The PDK used here is ASAP7 with modified .lib files: the timing, capacitance and power values were changed, while the .lef, .gds and wire RC files are unchanged. All results below are for the modified .lib, and differ from what the original PDK gives.

File: config.mk
export PLATFORM = asap7
export DESIGN_NAME = cpu_sequencer_flat
export DESIGN_NICKNAME = d
export VERILOG_FILES = /design/src/rtl/cpu_pkg.sv /design/src/rtl/cpu_sequencer_if.sv /design/src/rtl/cpu_sequencer_wait_timer.sv /design/src/rtl/cpu_sequencer.sv /design/src/flat_wrapper.sv
export SDC_FILE = /design/constraint.sdc
export NUM_CORES = 1
export LEC_CHECK = 0
export BC_NLDM_LIB_FILES = /design/modified/asap7sc7p5t_AO_RVT_FF_nldm_211120.lib /design/modified/asap7sc7p5t_INVBUF_RVT_FF_nldm_220122.lib /design/modified/asap7sc7p5t_OA_RVT_FF_nldm_211120.lib /design/modified/asap7sc7p5t_SIMPLE_RVT_FF_nldm_211120.lib /design/modified/asap7sc7p5t_SEQ_RVT_FF_nldm_220123.lib
export BUFFER_PORTS_ARGS = -buffer_cell BUFx4_ASAP7_75t_R
export CAP_MARGIN = 20
export CORE_MARGIN = 1.5
export CORE_UTILIZATION = 35
export CORNER = BC
export CTS_CLUSTER_SIZE = 8
export DETAILED_ROUTE_END_ITERATION = 10
export PLACE_DENSITY = 0.57
export SLEW_MARGIN = 20
export SYNTH_ARGS = -nofsm -noshare
export SYNTH_HDL_FRONTEND = slang
export SYNTH_SLANG_ARGS = --single-unit
File: constraint.sdc
# times in ps, capacitances in fF
create_clock -name clock -period 180 [get_ports clock]
set_input_delay 18 -clock clock [delete_from_list [all_inputs] [get_ports clock]]
set_output_delay 18 -clock clock [all_outputs]
set_load 0.5 [all_outputs]
File: src/rtl/cpu_pkg.sv
// cpu_pkg: shared opcode constants, phase encoding and width default for the CPU sequencer
package cpu_pkg;
    localparam int OP_W_DEF = 3;
    localparam logic [2:0] OP_HLT = 3'd0;
    localparam logic [2:0] OP_SKZ = 3'd1;
    localparam logic [2:0] OP_ADD = 3'd2;
    localparam logic [2:0] OP_AND = 3'd3;
    localparam logic [2:0] OP_XOR = 3'd4;
    localparam logic [2:0] OP_LDA = 3'd5;
    localparam logic [2:0] OP_STO = 3'd6;
    localparam logic [2:0] OP_JMP = 3'd7;
    // HALT_LD is HALTED after load_in has been seen high; both report phase 4
    typedef enum logic [3:0] {
        INST_ADDR, INST_FETCH, INST_LOAD, IDLE,
        OP_ADDR, OP_FETCH, ALU_OP, STORE,
        HALTED, HALT_LD
    } phase_t;
endpackage

File: src/rtl/cpu_sequencer_if.sv
// cpu_sequencer_if: control/status bundle between the sequencer (master) and the datapath (slave)
interface cpu_sequencer_if
    import cpu_pkg::*;
#(parameter int OP_W = OP_W_DEF);
    logic            load_in, zero, mem_ready;
    logic [OP_W-1:0] opcode;
    logic            sel, rd, wr, ld_ir, ld_ac, ld_pc, inc_pc, data_e, halt, bus_err;
    logic [OP_W-1:0] alu_op;
    logic [2:0]      phase;
    modport master(
        input  load_in, opcode, zero, mem_ready,
        output sel, rd, wr, ld_ir, ld_ac, ld_pc, inc_pc, data_e, alu_op, halt, bus_err, phase
    );
    modport slave(
        output load_in, opcode, zero, mem_ready,
        input  sel, rd, wr, ld_ir, ld_ac, ld_pc, inc_pc, data_e, alu_op, halt, bus_err, phase
    );
endinterface

File: src/rtl/cpu_sequencer_wait_timer.sv
// seq_wait_timer: saturating count of held memory-wait cycles, flags when WAIT_MAX is reached
module seq_wait_timer #(parameter int WAIT_MAX = 15) (
    input  logic clock,
    input  logic reset,
    input  logic hold,
    output logic expired
);
    localparam int CW = $clog2(WAIT_MAX + 1);
    localparam logic [CW-1:0] MAX = CW'(WAIT_MAX);
    logic [CW-1:0] cnt;
    assign expired = cnt == MAX;
    always_ff @(posedge clock or negedge reset)
        if (!reset) cnt <= '0;
        else cnt <= (hold && !expired) ? cnt + CW'(1) : '0;
endmodule

File: src/rtl/cpu_sequencer.sv
// cpu_sequencer: eight-phase instruction sequencer with memory wait states,
// bus-timeout halt and external program-load freeze
module cpu_sequencer
    import cpu_pkg::*;
#(
    parameter int OP_W     = OP_W_DEF,
    parameter int WAIT_MAX = 15
) (
    input logic           clock,
    input logic           reset,
    cpu_sequencer_if.master bus
);
    phase_t          state, nxt;
    logic [OP_W-1:0] alu_q;
    logic            bus_err_q;
    logic            valid, hlt, skz, sto, jmp, aluop;
    logic            wait_st, held, hold, timeout, expired, halted, en;
    logic [2:0]      op3;

    assign op3   = alu_q[2:0];
    assign valid = (alu_q >> 3) == '0;
    assign hlt   = valid && op3 == OP_HLT;
    assign skz   = valid && op3 == OP_SKZ;
    assign sto   = valid && op3 == OP_STO;
    assign jmp   = valid && op3 == OP_JMP;
    assign aluop = valid && (op3 == OP_ADD || op3 == OP_AND || op3 == OP_XOR || op3 == OP_LDA);
    assign en    = !bus.load_in;

    seq_wait_timer #(.WAIT_MAX(WAIT_MAX)) u_timer (
        .clock(clock), .reset(reset), .hold(hold), .expired(expired)
    );

    always_comb begin
        halted  = state == HALTED || state == HALT_LD;
        wait_st = state == INST_FETCH || (state == OP_FETCH && aluop) || (state == STORE && sto);
        held    = wait_st && !bus.mem_ready && en;
        timeout = held && expired;
        hold    = held && !expired;
        nxt = !en                         ? (halted ? HALT_LD : INST_ADDR)
            : state == HALTED             ? HALTED
            : state == HALT_LD            ? INST_ADDR
            : timeout                     ? HALTED
            : held                        ? state
            : (state == OP_ADDR && hlt)   ? HALTED
            : state == STORE              ? INST_ADDR
            : phase_t'(state + 4'd1);
    end

    always_comb begin
        bus.sel     = state inside {INST_ADDR, INST_FETCH, INST_LOAD, IDLE};
        bus.rd      = en && (state inside {INST_FETCH, INST_LOAD, IDLE}
                      || (aluop && state inside {OP_FETCH, ALU_OP, STORE}));
        bus.wr      = en && state == STORE && sto;
        bus.ld_ir   = en && state == INST_LOAD;
        bus.ld_ac   = en && state == STORE && aluop;
        bus.ld_pc   = en && state == STORE && jmp;
        bus.inc_pc  = en && ((state == OP_ADDR && valid && !hlt) || (state == STORE && skz && bus.zero));
        bus.data_e  = en && sto && state inside {ALU_OP, STORE};
        bus.alu_op  = alu_q;
        bus.halt    = halted;
        bus.bus_err = bus_err_q;
        bus.phase   = halted ? 3'd4 : 3'(state);
    end

    always_ff @(posedge clock or negedge reset)
        if (!reset) begin
            state     <= INST_ADDR;
            alu_q     <= '0;
            bus_err_q <= 1'b0;
        end else begin
            state <= nxt;
            if (state == INST_LOAD && bus.mem_ready && en) alu_q <= bus.opcode;
            if (timeout) bus_err_q <= 1'b1;
        end
endmodule
File: src/flat_wrapper.sv
// flat-port wrapper written by rule: the top's interface ports become plain ports
module cpu_sequencer_flat import cpu_pkg::*;
#(
    parameter int OP_W     = OP_W_DEF,
    parameter int WAIT_MAX = 15
)
  (clock, reset, bus_load_in, bus_opcode, bus_zero, bus_mem_ready, bus_sel, bus_rd, bus_wr, bus_ld_ir, bus_ld_ac, bus_ld_pc, bus_inc_pc, bus_data_e, bus_alu_op, bus_halt, bus_bus_err, bus_phase);
  cpu_sequencer_if #(.OP_W(OP_W)) bus_i ();
  input logic clock;
  input logic reset;
  input wire logic [$bits(bus_i.load_in)-1:0] bus_load_in;
  input wire logic [$bits(bus_i.opcode)-1:0] bus_opcode;
  input wire logic [$bits(bus_i.zero)-1:0] bus_zero;
  input wire logic [$bits(bus_i.mem_ready)-1:0] bus_mem_ready;
  output wire logic [$bits(bus_i.sel)-1:0] bus_sel;
  output wire logic [$bits(bus_i.rd)-1:0] bus_rd;
  output wire logic [$bits(bus_i.wr)-1:0] bus_wr;
  output wire logic [$bits(bus_i.ld_ir)-1:0] bus_ld_ir;
  output wire logic [$bits(bus_i.ld_ac)-1:0] bus_ld_ac;
  output wire logic [$bits(bus_i.ld_pc)-1:0] bus_ld_pc;
  output wire logic [$bits(bus_i.inc_pc)-1:0] bus_inc_pc;
  output wire logic [$bits(bus_i.data_e)-1:0] bus_data_e;
  output wire logic [$bits(bus_i.alu_op)-1:0] bus_alu_op;
  output wire logic [$bits(bus_i.halt)-1:0] bus_halt;
  output wire logic [$bits(bus_i.bus_err)-1:0] bus_bus_err;
  output wire logic [$bits(bus_i.phase)-1:0] bus_phase;
  assign bus_i.load_in = bus_load_in;
  assign bus_i.opcode = bus_opcode;
  assign bus_i.zero = bus_zero;
  assign bus_i.mem_ready = bus_mem_ready;
  assign bus_sel = bus_i.sel;
  assign bus_rd = bus_i.rd;
  assign bus_wr = bus_i.wr;
  assign bus_ld_ir = bus_i.ld_ir;
  assign bus_ld_ac = bus_i.ld_ac;
  assign bus_ld_pc = bus_i.ld_pc;
  assign bus_inc_pc = bus_i.inc_pc;
  assign bus_data_e = bus_i.data_e;
  assign bus_alu_op = bus_i.alu_op;
  assign bus_halt = bus_i.halt;
  assign bus_bus_err = bus_i.bus_err;
  assign bus_phase = bus_i.phase;
  cpu_sequencer #(.OP_W(OP_W), .WAIT_MAX(WAIT_MAX)) u_core (.clock(clock), .reset(reset), .bus(bus_i));
endmodule
File: asap7_excerpts/config.mk
# Excerpt of asap7/config.mk
# The design's config.mk overrides what is set with ?=.
export DONT_USE_CELLS          = *x1p*_ASAP7* *xp*_ASAP7*
export DONT_USE_CELLS          += SDF* ICG*
export IO_PLACER_H             ?= M4
export IO_PLACER_V             ?= M5
export MIN_ROUTING_LAYER       ?= M2
export MIN_CLK_ROUTING_LAYER   ?= M4
export MAX_ROUTING_LAYER       ?= M7
File: asap7_excerpts/tech.lef
# Excerpt of asap7/lef/asap7_tech_1x_201209.lef
LAYER M1
  TYPE ROUTING ;
  DIRECTION VERTICAL ;
  PITCH 0.036 ;
  WIDTH 0.018 ;
END M1
LAYER M2
  TYPE ROUTING ;
  DIRECTION HORIZONTAL ;
  WIDTH 0.018 ;
  PITCH 0.045 0.036 ;
END M2
LAYER M3
  TYPE ROUTING ;
  DIRECTION VERTICAL ;
  PITCH 0.036 ;
  WIDTH 0.018 ;
END M3
LAYER M4
  TYPE ROUTING ;
  DIRECTION HORIZONTAL ;
  PITCH 0.048 ;
  WIDTH 0.024 ;
END M4
LAYER M5
  TYPE ROUTING ;
  DIRECTION VERTICAL ;
  PITCH 0.048 ;
  WIDTH 0.024 ;
END M5
LAYER M6
  TYPE ROUTING ;
  DIRECTION HORIZONTAL ;
  PITCH 0.064 ;
  WIDTH 0.032 ;
END M6
LAYER M7
  TYPE ROUTING ;
  DIRECTION VERTICAL ;
  PITCH 0.064 ;
  WIDTH 0.032 ;
  TYPE ROUTING ;
  DIRECTION VERTICAL ;
END M7
# Excerpt of asap7/lef/asap7sc7p5t_28_R_1x_220121a.lef
SITE asap7sc7p5t
  CLASS CORE ;
  SIZE 0.054 BY 0.270 ;
END asap7sc7p5t
File: asap7_excerpts/setRC.tcl
# Excerpt of asap7/setRC.tcl
# kohm/um and fF/um, for estimates until the routed wires are extracted.
set_layer_rc -layer M2 -resistance 4.62311E-02 -capacitance 1.84542E-01
set_layer_rc -layer M3 -resistance 3.63251E-02 -capacitance 1.53955E-01
set_layer_rc -layer M4 -resistance 2.03083E-02 -capacitance 1.89434E-01
set_layer_rc -layer M5 -resistance 1.93005E-02 -capacitance 1.71593E-01
set_layer_rc -layer M6 -resistance 1.18619E-02 -capacitance 1.76146E-01
set_layer_rc -layer M7 -resistance 1.25311E-02 -capacitance 1.47030E-01
set_wire_rc -signal -resistance 3.23151E-02 -capacitance 1.73323E-01
set_wire_rc -clock -resistance 5.13971E-02 -capacitance 1.44549E-01
File: asap7_excerpts/modified/cells.lib
/* modified .lib (not the original values) */
/* An excerpt, not the whole library; the values are the modified ones that the flow read. Cells:
   for some kinds of gate, the type with the most instances after synthesis of the first run. It
   also covers part of the worst setup path after layout of the first run. Some of that path's arcs
   have their delay table, with only the index points near the path's slews and loads. Of an arc's
   conditions, only those that set its delay on the path are kept. The other tables are samples, cut
   to their first index points. Units and nominal conditions, the same in each file, are given once.
   Everything else is left out. */
/* /design/modified/asap7sc7p5t_AO_RVT_FF_nldm_211120.lib (modified) */
library (asap7sc7p5t_AO_RVT_FF_nldm_211120) {
  delay_model : table_lookup;
  capacitive_load_unit (1,ff);
  leakage_power_unit : "1pW";
  time_unit : "1ps";
  voltage_unit : "1V";
  nom_voltage : 0.77;
  lu_table_template (delay_template_7x7_x1) {
    variable_1 : input_net_transition;
    variable_2 : total_output_net_capacitance;
  }
  cell (AO21x1_ASAP7_75t_R) {
    area : 0.08748;
    leakage_power () {
      value : 150.908;
    }
    pin (Y) {
      direction : output;
      function : "(A1 * A2) + (B)";
    }
    pin (A1) {
      direction : input;
      capacitance : 0.551807;
    }
    pin (A2) {
      direction : input;
      capacitance : 0.564414;
    }
    pin (B) {
      direction : input;
      capacitance : 0.564672;
    }
  }
  cell (AO32x1_ASAP7_75t_R) {
    area : 0.11664;
    pin (Y) {
      direction : output;
      function : "(A1 * A2 * A3) + (B1 * B2)";
      timing () {
        related_pin : "B2";
        timing_sense : positive_unate;
        timing_type : combinational;
        when : "(A1 * A2 * !A3 * B1)";
        cell_rise (delay_template_7x7_x1) {
          index_1 ("5, 10, 20");
          index_2 ("2.88, 5.76");
          values ( \
            "23.1166, 30.944", \
            "24.0001, 31.8313", \
            "25.7047, 33.5596" \
          );
        }
      }
    }
    pin (A1) {
      direction : input;
      capacitance : 0.49478;
    }
    pin (A2) {
      direction : input;
      capacitance : 0.418066;
    }
    pin (A3) {
      direction : input;
      capacitance : 0.460529;
    }
    pin (B1) {
      direction : input;
      capacitance : 0.432459;
    }
    pin (B2) {
      direction : input;
      capacitance : 0.394349;
    }
  }
}
/* /design/modified/asap7sc7p5t_INVBUF_RVT_FF_nldm_220122.lib (modified) */
library (asap7sc7p5t_INVBUF_RVT_FF_nldm_211120) {
  lu_table_template (delay_template_7x7_x1) {
    variable_1 : input_net_transition;
    variable_2 : total_output_net_capacitance;
  }
  power_lut_template (power_template_7x7_x1) {
    variable_1 : input_transition_time;
    variable_2 : total_output_net_capacitance;
  }
  cell (BUFx6f_ASAP7_75t_R) {
    area : 0.1458;
    leakage_power () {
      value : 487.939;
    }
    pin (Y) {
      direction : output;
      function : "A";
      timing () {
        related_pin : "A";
        timing_sense : positive_unate;
        timing_type : combinational;
        cell_rise (delay_template_7x7_x1) {
          index_1 ("10, 20");
          index_2 ("2.88, 5.76");
          values ( \
            "9.5664, 10.834", \
            "11.4678, 12.7501" \
          );
        }
      }
      internal_power () {
        related_pin : "A";
        rise_power (power_template_7x7_x1) {
          index_1 ("5, 10");
          index_2 ("2.88, 5.76, 11.52");
          values ( \
            "0.448668, 0.467, 0.488639", \
            "0.4377, 0.454987, 0.470421" \
          );
        }
      }
    }
    pin (A) {
      direction : input;
      capacitance : 1.22651;
    }
  }
  cell (INVx1_ASAP7_75t_R) {
    area : 0.04374;
    leakage_power () {
      value : 60.6661;
    }
    pin (Y) {
      direction : output;
      function : "!A";
      timing () {
        related_pin : "A";
        timing_sense : negative_unate;
        timing_type : combinational;
        cell_rise (delay_template_7x7_x1) {
          index_1 ("5, 10");
          index_2 ("0.72, 1.44");
          values ( \
            "4.63325, 6.39499", \
            "5.95176, 7.89517" \
          );
        }
      }
    }
    pin (A) {
      direction : input;
      capacitance : 0.560647;
    }
  }
}
/* /design/modified/asap7sc7p5t_OA_RVT_FF_nldm_211120.lib (modified) */
library (asap7sc7p5t_OA_RVT_FF_nldm_211120) {
  lu_table_template (delay_template_7x7_x1) {
    variable_1 : input_net_transition;
    variable_2 : total_output_net_capacitance;
  }
  cell (OAI21x1_ASAP7_75t_R) {
    area : 0.11664;
    leakage_power () {
      value : 217.032;
    }
    pin (Y) {
      direction : output;
      function : "(!A1 * !A2) + (!B)";
      timing () {
        related_pin : "A1";
        timing_sense : negative_unate;
        timing_type : combinational;
        cell_rise (delay_template_7x7_x1) {
          index_1 ("5, 10, 20");
          index_2 ("0.72, 1.44");
          values ( \
            "5.18439, 6.48723", \
            "6.20807, 7.49047", \
            "7.91649, 9.50266" \
          );
        }
      }
    }
    pin (A1) {
      direction : input;
      capacitance : 1.17725;
    }
    pin (A2) {
      direction : input;
      capacitance : 1.02497;
    }
    pin (B) {
      direction : input;
      capacitance : 1.30995;
    }
  }
}
/* /design/modified/asap7sc7p5t_SIMPLE_RVT_FF_nldm_211120.lib (modified) */
library (asap7sc7p5t_SIMPLE_RVT_FF_nldm_250407) {
  lu_table_template (delay_template_7x7) {
    variable_1 : input_net_transition;
    variable_2 : total_output_net_capacitance;
  }
  power_lut_template (power_template_7x7) {
    variable_1 : input_transition_time;
    variable_2 : total_output_net_capacitance;
  }
  cell (AND2x2_ASAP7_75t_R) {
    area : 0.08748;
    cell_leakage_power : 140.74;
    leakage_power () {
      value : 140.74;
    }
    pin (Y) {
      direction : output;
      function : "(A * B)";
    }
    pin (A) {
      direction : input;
      capacitance : 0.576838;
    }
    pin (B) {
      direction : input;
      capacitance : 0.588551;
    }
  }
  cell (AND4x1_ASAP7_75t_R) {
    area : 0.10206;
    pin (Y) {
      direction : output;
      function : "(A * B * C * D)";
      timing () {
        related_pin : "B";
        timing_sense : positive_unate;
        timing_type : combinational;
        cell_rise (delay_template_7x7) {
          index_1 ("10, 20, 40");
          index_2 ("0.72, 1.44");
          values ( \
            "25.0728, 28.4781", \
            "27.3958, 30.7939", \
            "31.0565, 34.5524" \
          );
        }
      }
    }
    pin (A) {
      direction : input;
      capacitance : 0.670742;
    }
    pin (B) {
      direction : input;
      capacitance : 0.626136;
    }
    pin (C) {
      direction : input;
      capacitance : 0.624353;
    }
    pin (D) {
      direction : input;
      capacitance : 0.642657;
    }
  }
  cell (AND4x2_ASAP7_75t_R) {
    area : 0.11664;
    pin (Y) {
      direction : output;
      function : "(A * B * C * D)";
      timing () {
        related_pin : "D";
        timing_sense : positive_unate;
        timing_type : combinational;
        cell_rise (delay_template_7x7) {
          index_1 ("5, 10, 20");
          index_2 ("1.44, 2.88");
          values ( \
            "31.0235, 34.8854", \
            "31.7602, 35.6222", \
            "32.9962, 36.8538" \
          );
        }
      }
    }
    pin (A) {
      direction : input;
      capacitance : 0.669985;
    }
    pin (B) {
      direction : input;
      capacitance : 0.625915;
    }
    pin (C) {
      direction : input;
      capacitance : 0.623594;
    }
    pin (D) {
      direction : input;
      capacitance : 0.64168;
    }
  }
  cell (NAND3x1_ASAP7_75t_R) {
    area : 0.16038;
    cell_leakage_power : 127.721;
    leakage_power () {
      value : 127.721;
    }
    pin (Y) {
      direction : output;
      function : "(!A) + (!B) + (!C)";
      timing () {
        related_pin : "A";
        timing_sense : negative_unate;
        timing_type : combinational;
        cell_rise (delay_template_7x7) {
          index_1 ("5, 10, 20");
          index_2 ("0.72, 1.44, 2.88");
          values ( \
            "8.27035, 10.7726, 15.505", \
            "10.1256, 12.5678, 17.304", \
            "12.9826, 16.0856, 21.1228" \
          );
        }
      }
    }
    pin (A) {
      direction : input;
      capacitance : 1.20758;
    }
    pin (B) {
      direction : input;
      capacitance : 1.17467;
    }
    pin (C) {
      direction : input;
      capacitance : 1.1334;
    }
  }
  cell (NOR2x1_ASAP7_75t_R) {
    area : 0.08748;
    cell_leakage_power : 58.2586;
    leakage_power () {
      value : 58.2586;
    }
    pin (Y) {
      direction : output;
      function : "(!A * !B)";
      timing () {
        related_pin : "A";
        timing_sense : negative_unate;
        timing_type : combinational;
        cell_rise (delay_template_7x7) {
          index_1 ("5, 10");
          index_2 ("0.72, 1.44");
          values ( \
            "5.07968, 6.49394", \
            "5.9921, 7.4515" \
          );
        }
      }
      internal_power () {
        related_pin : "B";
        rise_power (power_template_7x7) {
          index_1 ("5, 10, 20");
          index_2 ("0.72, 1.44");
          values ( \
            "0.285561, 0.29216", \
            "0.278223, 0.283696", \
            "0.276927, 0.279704" \
          );
        }
      }
    }
    pin (A) {
      direction : input;
      capacitance : 1.11123;
    }
    pin (B) {
      direction : input;
      capacitance : 1.12627;
    }
  }
  cell (OR2x2_ASAP7_75t_R) {
    area : 0.08748;
    cell_leakage_power : 192.238;
    leakage_power () {
      value : 192.238;
    }
    pin (Y) {
      direction : output;
      function : "(A) + (B)";
    }
    pin (A) {
      direction : input;
      capacitance : 0.57986;
    }
    pin (B) {
      direction : input;
      capacitance : 0.577762;
    }
  }
  cell (OR3x1_ASAP7_75t_R) {
    area : 0.08748;
    pin (Y) {
      direction : output;
      function : "(A) + (B) + (C)";
      timing () {
        related_pin : "B";
        timing_sense : positive_unate;
        timing_type : combinational;
        cell_rise (delay_template_7x7) {
          index_1 ("10, 20, 40");
          index_2 ("0.72, 1.44");
          values ( \
            "11.9354, 14.0183", \
            "14.0867, 16.209", \
            "16.8454, 18.9615" \
          );
        }
      }
    }
    pin (A) {
      direction : input;
      capacitance : 0.660232;
    }
    pin (B) {
      direction : input;
      capacitance : 0.619319;
    }
    pin (C) {
      direction : input;
      capacitance : 0.652731;
    }
  }
  cell (TIEHIx1_ASAP7_75t_R) {
    area : 0.04374;
    cell_leakage_power : 1.13295;
    leakage_power () {
      value : 1.13295;
    }
    pin (H) {
      direction : output;
      function : "1";
    }
  }
  cell (XOR2x2_ASAP7_75t_R) {
    area : 0.16038;
    cell_leakage_power : 178.224;
    leakage_power () {
      value : 178.224;
    }
    pin (Y) {
      direction : output;
      function : "(A * !B) + (!A * B)";
      timing () {
        related_pin : "A";
        timing_sense : non_unate;
        timing_type : combinational;
        cell_rise (delay_template_7x7) {
          index_1 ("5, 10, 20");
          index_2 ("1.44, 2.88");
          values ( \
            "15.7255, 17.4855", \
            "16.7244, 18.4872", \
            "18.4616, 20.2259" \
          );
        }
      }
    }
    pin (A) {
      direction : input;
      capacitance : 1.09541;
    }
    pin (B) {
      direction : input;
      capacitance : 1.18991;
    }
  }
}
/* /design/modified/asap7sc7p5t_SEQ_RVT_FF_nldm_220123.lib (modified) */
library (asap7sc7p5t_SEQ_RVT_FF_nldm_220123) {
  lu_table_template (delay_template_7x7) {
    variable_1 : input_net_transition;
    variable_2 : total_output_net_capacitance;
  }
  power_lut_template (passive_power_template_7x1) {
    variable_1 : input_transition_time;
  }
  cell (DFFASRHQNx1_ASAP7_75t_R) {
    area : 0.37908;
    leakage_power () {
      value : 259.313;
    }
    pin (QN) {
      direction : output;
      function : "IQN";
      timing () {
        related_pin : "CLK";
        timing_sense : non_unate;
        timing_type : rising_edge;
        cell_rise (delay_template_7x7) {
          index_1 ("10, 20, 40");
          index_2 ("0.72, 1.44, 2.88");
          values ( \
            "36.1515, 39.4809, 44.9634", \
            "38.6968, 42.0266, 47.5086", \
            "42.4009, 45.7177, 51.2012" \
          );
        }
      }
    }
    pin (CLK) {
      direction : input;
      capacitance : 0.447805;
      internal_power () {
        when : "(!D * !RESETN * !SETN * !QN)";
        rise_power (passive_power_template_7x1) {
          index_1 ("5, 10, 20");
          values ( \
            "0.230805, 0.227465, 0.224231" \
          );
        }
      }
    }
    pin (D) {
      direction : input;
      capacitance : 0.554852;
    }
    pin (RESETN) {
      direction : input;
      capacitance : 0.714589;
    }
    pin (SETN) {
      direction : input;
      capacitance : 1.03637;
    }
    ff (IQN,IQNN) {
      clear : "!SETN";
      clocked_on : "CLK";
      next_state : "!D";
      preset : "!RESETN";
    }
  }
}
The following results are with the modified .lib, not the original.
Word-level counts from Yosys, hierarchy flattened
Cells that the tools add are included.
W data, S select, Z words.
{"block": "op_classes", "n_addsub": 2, "reduce_logical": 41, "eq_ne": 18, "n_mux": 10}
{"cell": "$mux W4", "count": 9}
{"cell": "$logic_and A1 B1 Y1", "count": 23}
{"cell": "$eq A4 B3 Y1 const B", "count": 4}
{"cell": "$eq A3 B3 Y1 const B", "count": 4}
{"cell": "$eq A4 B4 Y1 const B", "count": 3}
{"cell": "$add A4 B1 Y4 const B", "count": 2}
{"cell": "$eq A4 B2 Y1 const B", "count": 2}
{"cell": "$logic_or A1 B1 Y1", "count": 8}
{"cell": "$eq A3 B2 Y1 const B", "count": 2}
{"cell": "$reduce_bool A3 Y1", "count": 2}
{"cell": "$ne A5 B5 Y1 const B", "count": 1}
{"cell": "$eq A4 B1 Y1 const B", "count": 1}
{"cell": "$logic_not A1 Y1", "count": 4}
{"cell": "$logic_not A4 Y1", "count": 1}
{"cell": "$reduce_bool A4 Y1", "count": 1}
{"cell": "$eq A3 B1 Y1 const B", "count": 1}
{"cell": "$logic_not A3 Y1", "count": 1}
{"cell": "$mux W3", "count": 1}
{"cell": "$reduce_bool A2 Y1", "count": 1}
{"block": "word_totals", "word_cells": 75, "in_bits": 8, "reg_bits": 12, "output_inout_bits": 16}

Depth between registers and ports, before layout
Gate-level depths: netlist of the first run.
{"block": "depth", "depth_word": 14, "depth_mapped": 7, "depth_no_buf": 5}

Modules after synthesis
From an unflattened synthesis of the first run, not the netlist that was laid out.
{"block": "hier_totals", "cells_unflattened": 102, "hier_area_um2": 12.626}
{"module": "cpu_sequencer", "area_per_inst_um2": 9.419, "cells_each": 83, "n_inst": 1}
{"module": "seq_wait_timer", "area_per_inst_um2": 3.208, "cells_each": 19, "n_inst": 1}

Least setup slack after synthesis of the first run
Ideal clock, no wire load.
{"block": "synth_timing", "path_type": "reg2reg", "start": "register u_core.state[2]", "end": "register u_core.state[3]", "required_ps": 165.9, "arrival_time_ps": 164.9, "stages_incl_launch_ff": 7, "path_slack_ps": 1.0, "cell_sequence": "DFFASRHQNx1 -> INVx2 -> AND4x1 -> AO32x1 -> BUFx3 -> OR3x1 -> AND4x2"}
{"block": "synth_between", "elab_chain_cells": 11, "word_cells_on_any_way": 25, "cone_classes": "add/sub: 1; eq/ne: 7; mux: 8; reduce/logical: 9"}
{"item": "start, declared", "line_no": "cpu_sequencer.sv:13", "rtl": "phase_t state, nxt;"}
{"item": "start signal, assigned", "line_no": "cpu_sequencer.sv:71", "rtl": "state <= nxt;"}
{"item": "parallel branches: the longest is 11 deep, another holds $add A4 B1 Y4"}
Parallel ways; which one is timed is not known. The select of a mux whose other input is x is not followed.
A chain may end at the register's enable or synchronous reset.

Final worst setup path of the first run
{"block": "layout_timing", "start": "register u_core.state[1]", "end": "register u_core.state[3]"}
The elaborated chain is that of the path after synthesis.

Cells and area after synthesis of the first run, for the excerpt's cell types
{"cell": "INVx1", "count": 13, "total_area_um2": 0.569}
{"cell": "DFFASRHQNx1", "count": 12, "total_area_um2": 4.549}
{"cell": "NOR2x1", "count": 9, "total_area_um2": 0.787}
{"cell": "AND2x2", "count": 6, "total_area_um2": 0.525}
{"cell": "AO21x1", "count": 5, "total_area_um2": 0.437}
{"cell": "BUFx6f", "count": 4, "total_area_um2": 0.583}
{"cell": "AND4x1", "count": 4, "total_area_um2": 0.408}
{"cell": "OAI21x1", "count": 3, "total_area_um2": 0.350}
{"cell": "OR2x2", "count": 3, "total_area_um2": 0.262}
{"cell": "XOR2x2", "count": 2, "total_area_um2": 0.321}
{"cell": "AND4x2", "count": 2, "total_area_um2": 0.233}
{"cell": "OR3x1", "count": 2, "total_area_um2": 0.175}
{"cell": "NAND3x1", "count": 1, "total_area_um2": 0.160}
{"cell": "AO32x1", "count": 1, "total_area_um2": 0.117}
{"cell": "TIEHIx1", "count": 1, "total_area_um2": 0.044}
{"cell": "types not in the excerpt (18)", "count": 25, "total_area_um2": 2.960}
{"cell": "total", "count": 93, "total_area_um2": 12.480}

Slew, load and delay along the final worst setup path of the first run
With extracted wires. A load is pins plus wire; the timer also models wire resistance, so a delay can differ from the table's value at that load.
{"block": "layout_path_start", "path_type": "reg2reg", "launch_clk_at_ps": 21.5}
{"cell": "DFFASRHQNx1", "arc": "CLK->QN", "edges": "rise->rise", "input_wire_delay_ps": 0.0, "input_transition_ps": 11.8, "load_fF": 1.24, "cell_delay_ps": 39.0}
{"cell": "BUFx6f", "arc": "A->Y", "edges": "rise->rise", "input_wire_delay_ps": 0.0, "input_transition_ps": 15.9, "load_fF": 3.41, "cell_delay_ps": 10.8}
{"cell": "BUFx3", "arc": "A->Y", "edges": "rise->rise", "input_wire_delay_ps": 0.2, "input_transition_ps": 5.5, "load_fF": 10.38, "cell_delay_ps": 14.4}
{"cell": "AND4x1", "arc": "B->Y", "edges": "rise->rise", "input_wire_delay_ps": 1.6, "input_transition_ps": 19.9, "load_fF": 0.47, "cell_delay_ps": 26.2}
{"cell": "AO32x1", "arc": "B2->Y", "edges": "rise->rise", "input_wire_delay_ps": 0.0, "input_transition_ps": 10.4, "load_fF": 3.97, "cell_delay_ps": 26.9}
{"cell": "OR3x1", "arc": "B->Y", "edges": "rise->rise", "input_wire_delay_ps": 0.3, "input_transition_ps": 28.0, "load_fF": 0.71, "cell_delay_ps": 15.1}
{"cell": "AND4x2", "arc": "D->Y", "edges": "rise->rise", "input_wire_delay_ps": 0.1, "input_transition_ps": 7.1, "load_fF": 0.59, "cell_delay_ps": 29.1}
{"block": "layout_path_end", "arrival_time_ps": 185.2, "required_ps": 189.7, "path_slack_ps": 4.5}

The following results are with the modified .lib, not the original.
==> reports/results.md, run 1 <==
| Step | Quantity | Reported |
|---|---|---|
| clock tree | Clock slew at the register clock pins of the worst setup and hold paths | 12 ps |
| layout | Final std cells w/o fill | 183 |
| power | Worst voltage drop across the vdd grid | 5160 uV |
| timing | Relative slew slack | 86.3% |
| worst setup path | Required time of the worst setup path | 190 ps |
| power | Combinational share of power | 67.1% |
| layout | Footprint of the flip-flops and latches | 4.55 sq um |
| detailed routing | M2 layer wirelength in the final routing | 110 microns |
| global routing | Global-route usage over all layers | 4.04% |
| clock tree | TritonCTS sink count | 12 |
| power | LEAKAGE | 0.0177 uW |
| layout | Commonest non-fill, non-tap cells in the layout | BUFx4, BUFx3, INVx1, DFFASRHQNx1, TIEHIx1 |
| power | P per Cell Area | 28200 mW/mm^2 |
| synth | Synth Cell Area | 12.5 sq um |
| detailed routing | M3 Routed Length | 111 microns |
| power | Net load switching power | 223 uW |
| layout | Multi-input gate area in the final layout | 6.25 sq um |
| worst setup path | Largest driver fanout on the critical path | 11 |
| clock tree | Clock latency reported for the late side of the worst-skew pair | 22 ps |
| detailed routing | Post-DR wirelength/cell | 1.38 microns |
| timing | Clock period minus final worst setup slack | 175 ps |
| worst setup path | Arrival time of the worst setup path | 185 ps |
| power | Overall power consumption | 497 uW |
| global routing | Total gr overflow | 0 |
| worst setup path | RR Endpoint | u_core.state[3]$_DFFE_PN0P_ |
| layout | Share of the core filled with cells in the final layout | 52.4% |
| floorplan | Y dimension of the die | 8.97 microns |
| synth | Register bit count reported by yosys | 12 |
| global routing | Vias in the first global route | 915 |
| placed design | HPWL Detailed | 203 microns |
| power | Share of total power in sequential cells | 20.1% |
| power | Sw frac | 44.8% |
| global routing | Wire length of the first global-routing pass | 414 microns |
| global routing | Maximum number of pins on one net before global-route repair | 13 |
| timing | Fin crit share | 97.5% |
| timing | Clock skew after layout | 1.34 ps |
| synth | Sequential element share of the synthesized area | 36.4% |
| status | Status | complete, no violations |
| placed design | Placer's final routability congestion estimate | 0.476 |
| floorplan | Die boundary width | 8.97 microns |
| floorplan | Placeable core region | 33.7 sq um |
| power | Power share of the clock group | 12.8% |
| detailed routing | Number of iterations in the first detailed-routing pass | 2 |
| worst setup path | Largest stage delay, worst path | 39 ps |
| floorplan | I/O pin total | 24 |
| timing | RSZ-0062 raised after global routing | no |
| power | Power Internal | 274 uW |
| synth | Count of mapped cells out of synthesis | 93 |
| detailed routing | Routed wire length | 252 microns |
| placed design | Area of placed instances | 16.6 sq um |
| worst setup path | Total buffers and inverters traversed by the critical path | 2 |
| detailed routing | Via count | 956 |
| placed design | Count of buffers inserted at the top-level ports | 23 |
| worst setup path | Worst reg2reg setup slack | 5 ps |
| timing | Final hold violation count | 0 |
| worst setup path | Depth of the worst register-to-register path | 6 |
| detailed routing | Antenna viol nets, final | 0 |
| timing | Fmax achieved | 5700 MHz |
| detailed routing | Via density | 5.22 |
| worst setup path | Launching instance or port of the critical path | u_core.state[1]$_DFFE_PN0P_ |
| layout | Area delta synth->final | 41.4% |
| timing | Number of pins exceeding their max-slew limit in the final report | 0 |
| floorplan | Die Outline Area | 80.5 sq um |
| layout | Design area | 17.6 sq um |
| synth | Count of unique library cells instantiated by Yosys | 33 |
| min path | Worst min path class | input port to asynchronous set/reset pin |
| worst setup path | Worst path cell trace | BUFx6f > BUFx3 > AND4x1 > AO32x1 > OR3x1 > AND4x2 |
| floorplan | Effective utilization at floorplan | 37.1% |
| worst setup path | CP Capture Type | flip-flop |
| placed design | Cell total after placement | 172 |
| detailed routing | Count of unresolved DRC violations after routing | 0 |
| clock tree | CTS root buffer | BUFx2 |
| layout | Layout cell share with drive strength beyond 1 | 48.9% |
| detailed routing | First DRT Iteration DRCs | 11 |
| clock tree | Longest Clk Path Bufs | 2 |
| synth | Synthesized area per cell | 0.134 sq um |
| detailed routing | M4 wire len | 17 microns |
| layout | Diode insertion count for antenna repair | 0 |
| timing | Worst Tran Pin Value | 43.7 ps |
| floorplan | Standard-cell row count | 21 |
| worst setup path | Worst reg2reg startpoint | u_core.state[1]$_DFFE_PN0P_ |
| worst setup path | Slowest cell on the critical path | DFFASRHQNx1 |
| layout | Leading cell type in the layout, fill and taps excluded | BUFx4 |
| worst setup path | Class of the most critical setup path | flip-flop to flip-flop |
| worst setup path | Startpoint class of the critical path | flip-flop |
| clock tree | Max H-tree Level | 1 |
| layout | Number of filler cells placed in the layout | 187 |
| timing | Final setup TNS | 0 ps |
| timing | Final Setup Violations | 0 |
| worst setup path | Family with the most delay on the worst path | simple AND/OR/NAND/NOR gates |
| layout | Fin nets | 150 |
| synth | Synthesis Warnings | 1 |
| clock tree | TritonCTS buffer count | 3 |
| clock tree | Clock tree from TritonCTS | built |
| job | Max cap viols | 0 |
-- how the worst max path moves through the flow --
stage | slack [ps] | depth (start not counted) | to
3_3_place_gp | 2 | 5 | u_core.state[3]$_DFFE_PN0P_
2_1_floorplan | 1 | 6 | u_core.state[3]$_DFFE_PN0P_
3_5_place_dp | 0.4 | 5 | u_core.state[3]$_DFFE_PN0P_
6_report | 5 | 6 | u_core.state[3]$_DFFE_PN0P_
5_1_grt | 0.3 | 6 | u_core.state[3]$_DFFE_PN0P_
4_1_cts | 0.7 | 6 | bus_inc_pc
-- power groups by stage --
stage	clock network (uW)	registers [uW]	logic [uW]
after floorplan	0	106	234
after global placement	0	104	314
after detailed placement	0	105	315
after CTS	64.4	99.3	332
after global routing	67.2	102	355
final	63.7	100	333
-- Yosys cell counts (all sizes together) --
master	number	share of area, %
AOI21	2	1.9
AND3	5	4.4
XNOR2	1	1.3
OR4	2	1.8
BUF	9	8.5
DFFASRHQN	12	36
OR3	3	2.5
AND2	6	4.2
AO21	5	3.5
AO221	1	1.2
OAI21	3	2.8
NOR2	9	6.3
XOR2	2	2.6
INV	14	5.0
OR2	3	2.1
OA21	1	0.82
OR5	2	1.9
TIEHI	1	0.35
AO32	1	0.93
AND4	6	5.1
AND5	2	3.3
NAND3	1	1.3
NAND2	2	1.9
-- metrics by stage --
step | setup WS (ps) | hold WS, ps
final | 4.53 | 8.67
after global routing | 0.269 | 8.37
after CTS | 0.710 | 0.241
after detailed placement | 0.366 | 21.2
after global placement | 2.28 | 21.0
after floorplan | 1.02 | 2.11
-- timing repair --
action                                  in CTS  in global routing
hold buffers                                 1                  1
endpoints found under the setup margin       2                  2
endpoints found under the hold margin       12                  1
pin swaps                                    1                  2
gates resized for setup                      1                  2
setup buffers                                3                  2
-- worst register-to-register path: stages, from the launching register on --
cell,delay [ps]
DFFASRHQNx1,39
BUFx6f,11
BUFx3,15
AND4x1,28
AO32x1,27
OR3x1,15
AND4x2,29
-- routing by layer --
layer  track usage, %  part of all wire, %
M7                  0                    0
M6                  0                    0
M5               1.62                  5.2
M4               1.61                  6.7
M3               7.30                   44
M2               9.32                   44
-- flip-flops by register name, summed over array words and instances, names as in the netlist --
signal	flops
u_core.state	4
u_core.bus.bus_err	1
u_core.u_timer.cnt	4
u_core.bus.alu_op	3
-- kinds of logic (layout without fill, tap and decap cells) --
group,after synthesis,count (layout),share of synthesized area [%]
DFF,12,12,36.4
and+or+nand+nor,41,41,34.7
buffers and inverters,23,60,13.6
xor gates and xnor gates,3,3,3.86
AOI/OAI and AO/OA,13,13,11.1
other,1,12,0.350
-- layout make-up --
cell class              count  area share (%)
multi-input cells          57            35.5
flip-flops and latches     12            25.8
repair buffers             42            23.0
well taps                  42            6.94
inverters                  14            3.64
tie cells                  12            2.98
clock buffers               4            2.23
Note: power is estimated with default switching activity, not from simulation.
==> run 2, diff against run 1 <==
- MAX_ROUTING_LAYER: default -> M5
- SETUP_SLACK_MARGIN: default -> 15.0
The following results are with the modified .lib, not the original.
==> reports/results.md, run 2 (synthesis gave the netlist of run 1 again) <==
| Step | Quantity | Reported | Change |
|---|---|---|---|
| timing | Number of pins exceeding their max-slew limit in the final report | 0 | unchanged |
| power | P per Cell Area | 28200 mW/mm^2 | about the same |
| worst setup path | Depth of the worst register-to-register path | 7 | +1 |
| worst setup path | Arrival time of the worst setup path | 159 ps | -26 ps |
| floorplan | Standard-cell row count | 21 | unchanged |
| clock tree | Longest Clk Path Bufs | 2 | unchanged |
| timing | Clock period minus final worst setup slack | 177 ps | +1.36 ps |
| timing | Final setup TNS | 0 ps | unchanged |
| global routing | Total gr overflow | 0 | unchanged |
| floorplan | Placeable core region | 33.7 sq um | unchanged |
| timing | Final Setup Violations | 0 | unchanged |
| layout | Layout cell share with drive strength beyond 1 | 54.7% | +5.7 points |
| layout | Diode insertion count for antenna repair | 0 | unchanged |
| global routing | Wire length of the first global-routing pass | 430 microns | +3.9% |
| clock tree | TritonCTS sink count | 12 | unchanged |
| clock tree | Clock latency reported for the late side of the worst-skew pair | 21 ps | about the same |
| detailed routing | Number of iterations in the first detailed-routing pass | 2 | unchanged |
| worst setup path | CP Capture Type | output port |  |
| timing | Worst Tran Pin Value | 35.1 ps | -8.67 ps |
| placed design | HPWL Detailed | 206 microns | +1.7% |
| worst setup path | Worst path cell trace | BUFx6f > NOR2x2 > AND4x1 > AND4x2 > OA21x2 > BUFx6f |  |
| floorplan | Effective utilization at floorplan | 37.1% | unchanged |
| floorplan | Die Outline Area | 80.5 sq um | unchanged |
| floorplan | Y dimension of the die | 8.97 microns | unchanged |
| layout | Area delta synth->final | 54.3% |  |
| detailed routing | Antenna viol nets, final | 0 | unchanged |
| clock tree | Clock slew at the register clock pins of the worst setup and hold paths | 11 ps | about the same |
| worst setup path | Required time of the worst setup path | 162 ps | -28 ps |
| detailed routing | Count of unresolved DRC violations after routing | 0 | unchanged |
| job | Max cap viols | 0 | unchanged |
| layout | Fin nets | 160 | +6.7% |
| min path | Worst min path class | input port to asynchronous set/reset pin |  |
| layout | Number of filler cells placed in the layout | 175 | -6.4% |
| worst setup path | Startpoint class of the critical path | flip-flop |  |
| timing | Clock skew after layout | 1.47 ps | +0.128 ps |
| global routing | Maximum number of pins on one net before global-route repair | 13 | unchanged |
| detailed routing | First DRT Iteration DRCs | 23 | +12 |
| clock tree | Clock tree from TritonCTS | built |  |
| worst setup path | Largest driver fanout on the critical path | 3 | -8 |
| timing | Fmax achieved | 5660 MHz | -0.77% |
| timing | Final hold violation count | 0 | unchanged |
| layout | Multi-input gate area in the final layout | 6.69 sq um | +7.0% |
| worst setup path | Slowest cell on the critical path | DFFASRHQNx1 |  |
| timing | Fin crit share | 98.2% | +0.75 points |
| global routing | Vias in the first global route | 992 | +8.4% |
| worst setup path | Class of the most critical setup path | flip-flop to output port |  |
| floorplan | I/O pin total | 24 | unchanged |
| timing | Relative slew slack | 89.0% | +2.7 points |
| global routing | Global-route usage over all layers | 5.49% | +1.5 points |
| power | Worst voltage drop across the vdd grid | 6010 uV | +16% |
| clock tree | TritonCTS buffer count | 3 | unchanged |
| layout | Commonest non-fill, non-tap cells in the layout | BUFx3, BUFx4, INVx1, DFFASRHQNx1, TIEHIx1 |  |
| detailed routing | Via count | 1036 | +8.4% |
| worst setup path | Most frequent cell on the critical path | BUFx6f |  |
| layout | Footprint of the flip-flops and latches | 4.55 sq um | unchanged |
| status | Status | complete, no violations |  |
| floorplan | Die boundary width | 8.97 microns | unchanged |
| clock tree | Max H-tree Level | 1 | unchanged |
| placed design | Placer's final routability congestion estimate | 0.502 | +5.6% |
| detailed routing | Routed wire length | 287 microns | +14% |
| detailed routing | Via density | 5.40 | +3.3% |
| detailed routing | Post-DR wirelength/cell | 1.49 microns | +8.6% |
| placed design | Setup slack at placement | 2.69 ps | +2.32 ps |
| clock tree | CTS root buffer | BUFx2 |  |
| timing | RSZ-0062 raised after global routing | yes |  |
| power | LEAKAGE | 0.0213 uW | +21% |
| worst setup path | Largest stage delay, worst path | 39 ps | about the same |
| placed design | Count of buffers inserted at the top-level ports | 23 | unchanged |
| layout | Leading cell type in the layout, fill and taps excluded | BUFx3 |  |
| timing | Min setup slack post-route | 3.17 ps | -1.36 ps |
run 2: power by group:
group | internal [uW] | total (uW) | switching (uW)
combinational | 198 | 397 | 199
sequential | 84.9 | 102 | 17.0
clock | 15.6 | 44.1 | 28.4
total | 298 | 543 | 244
run 2: metal layers:
layer	routed length, microns	vias to the layer above	GRT usage, %
M6	0	0	-
M4	21	20	1.51
M1	-	411	-
M7	0	-	-
M5	15	0	1.73
M3	143	50	8.49
M2	107	555	8.75
run 2: repair_timing:
| action | 4_1_cts | 5_1_grt |
|---|---|---|
| setup endpoints to repair | 14 | 15 |
| cloned | 0 | 0 |
| setup buffers | 11 | 4 |
| pin swaps | 11 | 7 |
| hold buffers | 1 | 0 |
| hold endpoints to repair | 12 | 0 |
| gates resized for setup | 18 | 8 |
run 2: worst max-delay path, delay by kind of cell, from the launching register on:
family / cells / cell delay [ps]
AO/OA/AOI/OAI: 1 / 12
flip-flops: 1 / 39
AND/OR/NAND/NOR: 3 / 67
buffers and inverters: 2 / 19
run 2: area by class of cell:
| type | instances | share of cell area, % |
|---|---|---|
| clock buffer | 3 | 1.14 |
| tap | 42 | 6.36 |
| inverter | 14 | 3.33 |
| multi-input combinational | 57 | 34.7 |
| tie | 12 | 2.73 |
| timing repair buffer | 52 | 28.1 |
| sequential | 12 | 23.6 |
run 2: worst paths after layout:
kind	startpoint	to	slack [ps]
worst max register to register	u_core.bus.alu_op[2]$_DFFE_PN0P_	u_core.state[1]$_DFFE_PN0P_	6
worst min-delay path	reset	u_core.bus.alu_op[1]$_DFFE_PN0P_	1
min in group clock	bus_opcode[0]	u_core.bus.alu_op[0]$_DFFE_PN0P_	11
max in group asynchronous	reset	u_core.u_timer.cnt[0]$_DFF_PN0_	167
worst max-delay path	u_core.state[1]$_DFFE_PN0P_	bus_inc_pc	3
worst min register to register	u_core.bus.bus_err$_DFFE_PN0P_	u_core.bus.bus_err$_DFFE_PN0P_	32
run 2: per-stage QoR:
stage	hold slack, ps	util (%)	cell area, sq um	cells	power [uW]
floorplan	2.11	-	13.0	104	339
global placement	21.3	49.7	16.7	173	420
detailed placement	21.2	49.7	16.7	173	422
CTS	0.425	55.6	18.7	188	531
global route	0.297	57.2	19.3	192	569
finish	1.25	57.2	19.3	192	543
==> run 3, diff against run 2 <==
- CORE_ASPECT_RATIO: default -> 0.8
The following results are with the modified .lib, not the original.
==> reports/results.md, run 3 (synthesis gave the netlist of run 1 again) <==
| Step | Quantity | Reported | Change |
|---|---|---|---|
| status | Status | complete, no violations |  |
| layout | Layout cell share with drive strength beyond 1 | 55.3% | +0.60 points |
| placed design | Count of buffers inserted at the top-level ports | 23 | unchanged |
| power | P per Cell Area | 28900 mW/mm^2 | +2.5% |
| detailed routing | Via density | 5.44 | +0.76% |
| timing | Fmax achieved | 5630 MHz | -0.40% |
| timing | Final Setup Violations | 0 | unchanged |
| layout | Multi-input gate area in the final layout | 6.81 sq um | +1.7% |
| detailed routing | Number of iterations in the first detailed-routing pass | 2 | unchanged |
| detailed routing | M4 wire len | 30 microns | +43% |
| timing | Hold_ws | 7.18 ps | +5.93 ps |
| floorplan | Standard-cell row count | 19 | -9.5% |
| worst setup path | RR Endpoint | u_core.state[1]$_DFFE_PN0P_ |  |
| placed design | Placer's final routability congestion estimate | 0.529 | +5.4% |
| clock tree | Clock latency reported for the late side of the worst-skew pair | 22 ps | about the same |
| job | Max cap viols | 0 | unchanged |
| layout | Fin nets | 161 | +0.63% |
| timing | Number of pins exceeding their max-slew limit in the final report | 0 | unchanged |
| floorplan | I/O pin total | 24 | unchanged |
| clock tree | TritonCTS buffer count | 3 | unchanged |
| placed design | Cell total after placement | 170 | -1.7% |
| floorplan | Placeable core region | 34.1 sq um | +1.2% |
| clock tree | Clock tree from TritonCTS | built |  |
| power | Worst voltage drop across the vdd grid | 5360 uV | -11% |
| placed design | HPWL Detailed | 202 microns | -2.1% |
| min path | Worst min path class | input port to asynchronous set/reset pin |  |
| detailed routing | Count of unresolved DRC violations after routing | 0 | unchanged |
| worst setup path | Worst reg2reg startpoint | u_core.bus.alu_op[1]$_DFFE_PN0P_ |  |
| layout | Share of the core filled with cells in the final layout | 57.5% | +0.32 points |
| global routing | Vias in the first global route | 1011 | +1.9% |
| timing | Clock skew after layout | 1.38 ps | -0.0908 ps |
| global routing | Global-route usage over all layers | 5.41% | -0.079 points |
| detailed routing | Via count | 1033 | -0.29% |
| floorplan | Die Outline Area | 80.7 sq um | +0.28% |
| timing | Fin crit share | 98.6% | +0.40 points |
| worst setup path | Required time of the worst setup path | 162 ps | about the same |
| worst setup path | CP Capture Type | output port |  |
| clock tree | Clock slew at the register clock pins of the worst setup and hold paths | 12 ps | about the same |
| layout | Commonest non-fill, non-tap cells in the layout | BUFx3, BUFx4, INVx1, DFFASRHQNx1, TIEHIx1 |  |
| clock tree | Longest Clk Path Bufs | 2 | unchanged |
| timing | Worst Tran Pin Value | 33.4 ps | -1.64 ps |
| detailed routing | M3 Routed Length | 128 microns | -10% |
| detailed routing | Post-DR wirelength/cell | 1.41 microns | -5.6% |
| timing | Clock period minus final worst setup slack | 178 ps | +0.713 ps |
| layout | Number of filler cells placed in the layout | 187 | +6.9% |
| layout | Diode insertion count for antenna repair | 0 | unchanged |
| detailed routing | Routed wire length | 268 microns | -6.6% |
| worst setup path | Depth of the worst register-to-register path | 7 | unchanged |
| layout | Final std cells w/o fill | 190 | -1.0% |
| detailed routing | M2 layer wirelength in the final routing | 101 microns | -5.6% |
| worst setup path | Worst reg2reg setup slack | 5 ps | -2 ps |
| floorplan | Y dimension of the die | 8.34 microns | -7.0% |
| worst setup path | Startpoint class of the critical path | flip-flop |  |
| global routing | Total gr overflow | 0 | unchanged |
| layout | Area delta synth->final | 57.0% |  |
| worst setup path | Arrival time of the worst setup path | 160 ps | about the same |
| layout | Footprint of the flip-flops and latches | 4.55 sq um | unchanged |
| timing | Final hold violation count | 0 | unchanged |
| timing | RSZ-0062 raised after global routing | yes |  |
| global routing | Wire length of the first global-routing pass | 434 microns | +0.93% |
| worst setup path | Largest driver fanout on the critical path | 5 | +2 |
| detailed routing | Antenna viol nets, final | 0 | unchanged |
| layout | Leading cell type in the layout, fill and taps excluded | BUFx3 |  |
| global routing | Maximum number of pins on one net before global-route repair | 13 | unchanged |
| clock tree | Max H-tree Level | 1 | unchanged |
| detailed routing | First DRT Iteration DRCs | 22 | -4.3% |
| floorplan | Effective utilization at floorplan | 36.6% | -0.43 points |
| clock tree | TritonCTS sink count | 12 | unchanged |
| power | LEAKAGE | 0.0224 uW | +5.0% |
| floorplan | Die boundary width | 9.68 microns | +7.9% |
| timing | Relative slew slack | 89.6% | +0.51 points |
| worst setup path | Class of the most critical setup path | flip-flop to output port |  |
| clock tree | CTS root buffer | BUFx2 |  |
## run 3: cell type report
class	count	share of cell area (%)
tap	38	5.65
tie	12	2.68
timing repair buffer	53	28.4
sequential	12	23.2
inverter	14	3.27
multi-input combinational	57	34.7
clock buffer	4	2.01
## run 3: worst max path at each step
stage                                           startpoint  slack [ps]                          end  cells past startpoint
after floorplan                u_core.state[2]$_DFFE_PN0P_           4  u_core.state[3]$_DFFE_PN0P_                      6
after global placement    u_core.bus.alu_op[2]$_DFFE_PN0P_           6  u_core.state[3]$_DFFE_PN0P_                      6
after detailed placement  u_core.bus.alu_op[2]$_DFFE_PN0P_           5  u_core.state[3]$_DFFE_PN0P_                      6
after CTS                      u_core.state[2]$_DFFE_PN0P_          -2                   bus_inc_pc                      6
after global routing           u_core.state[1]$_DFFE_PN0P_          -2                   bus_inc_pc                      6
final                          u_core.state[1]$_DFFE_PN0P_           2                   bus_inc_pc                      6
## run 3: per-stage QoR
step / setup slack (ps) / instance area (sq um) / TNS (ps) / total power [uW]
final: 2.46 / 19.6 / 0 / 566
after floorplan: 3.65 / 13.0 / 0 / 339
after global placement: 6.02 / 16.8 / 0 / 430
after CTS: -1.57 / 18.2 / -1.57 / 517
after global routing: -1.65 / 19.6 / -1.65 / 591
after detailed placement: 5.44 / 16.8 / 0 / 430
## run 3: repair_timing
action | 4_1_cts | 5_1_grt
setup buffers | 4 | 9
pin swaps | 7 | 12
hold endpoints to repair | 12 | 0
setup endpoints to repair | 14 | 15
hold buffers | 3 | 0
gates resized for setup | 18 | 12
## run 3: layer usage
metal  share of wire (%)  vias to the layer above  GRT usage, %
M1                     -                      413             -
M2                    38                      537          8.85
M3                    48                       66          8.16
M4                    11                       17          2.28
M5                   2.6                        0         0.959
M6                     0                        0             -
M7                     0                        -             -
## run 3: where the power goes
part	internal (uW)	leakage (uW)	switching (uW)
Clock	32.7	0.000529	33.4
Sequential	84.8	0.00182	16.9
Combinational	201	0.0200	197
## run 3: worst max-delay path, cell delays in order (launching register included)
cell	delay, ps
DFFASRHQNx1	39
BUFx6f	12
NOR2x2	5
AND4x1	30
AND4x2	31
OA21x2	12
BUFx6f	8
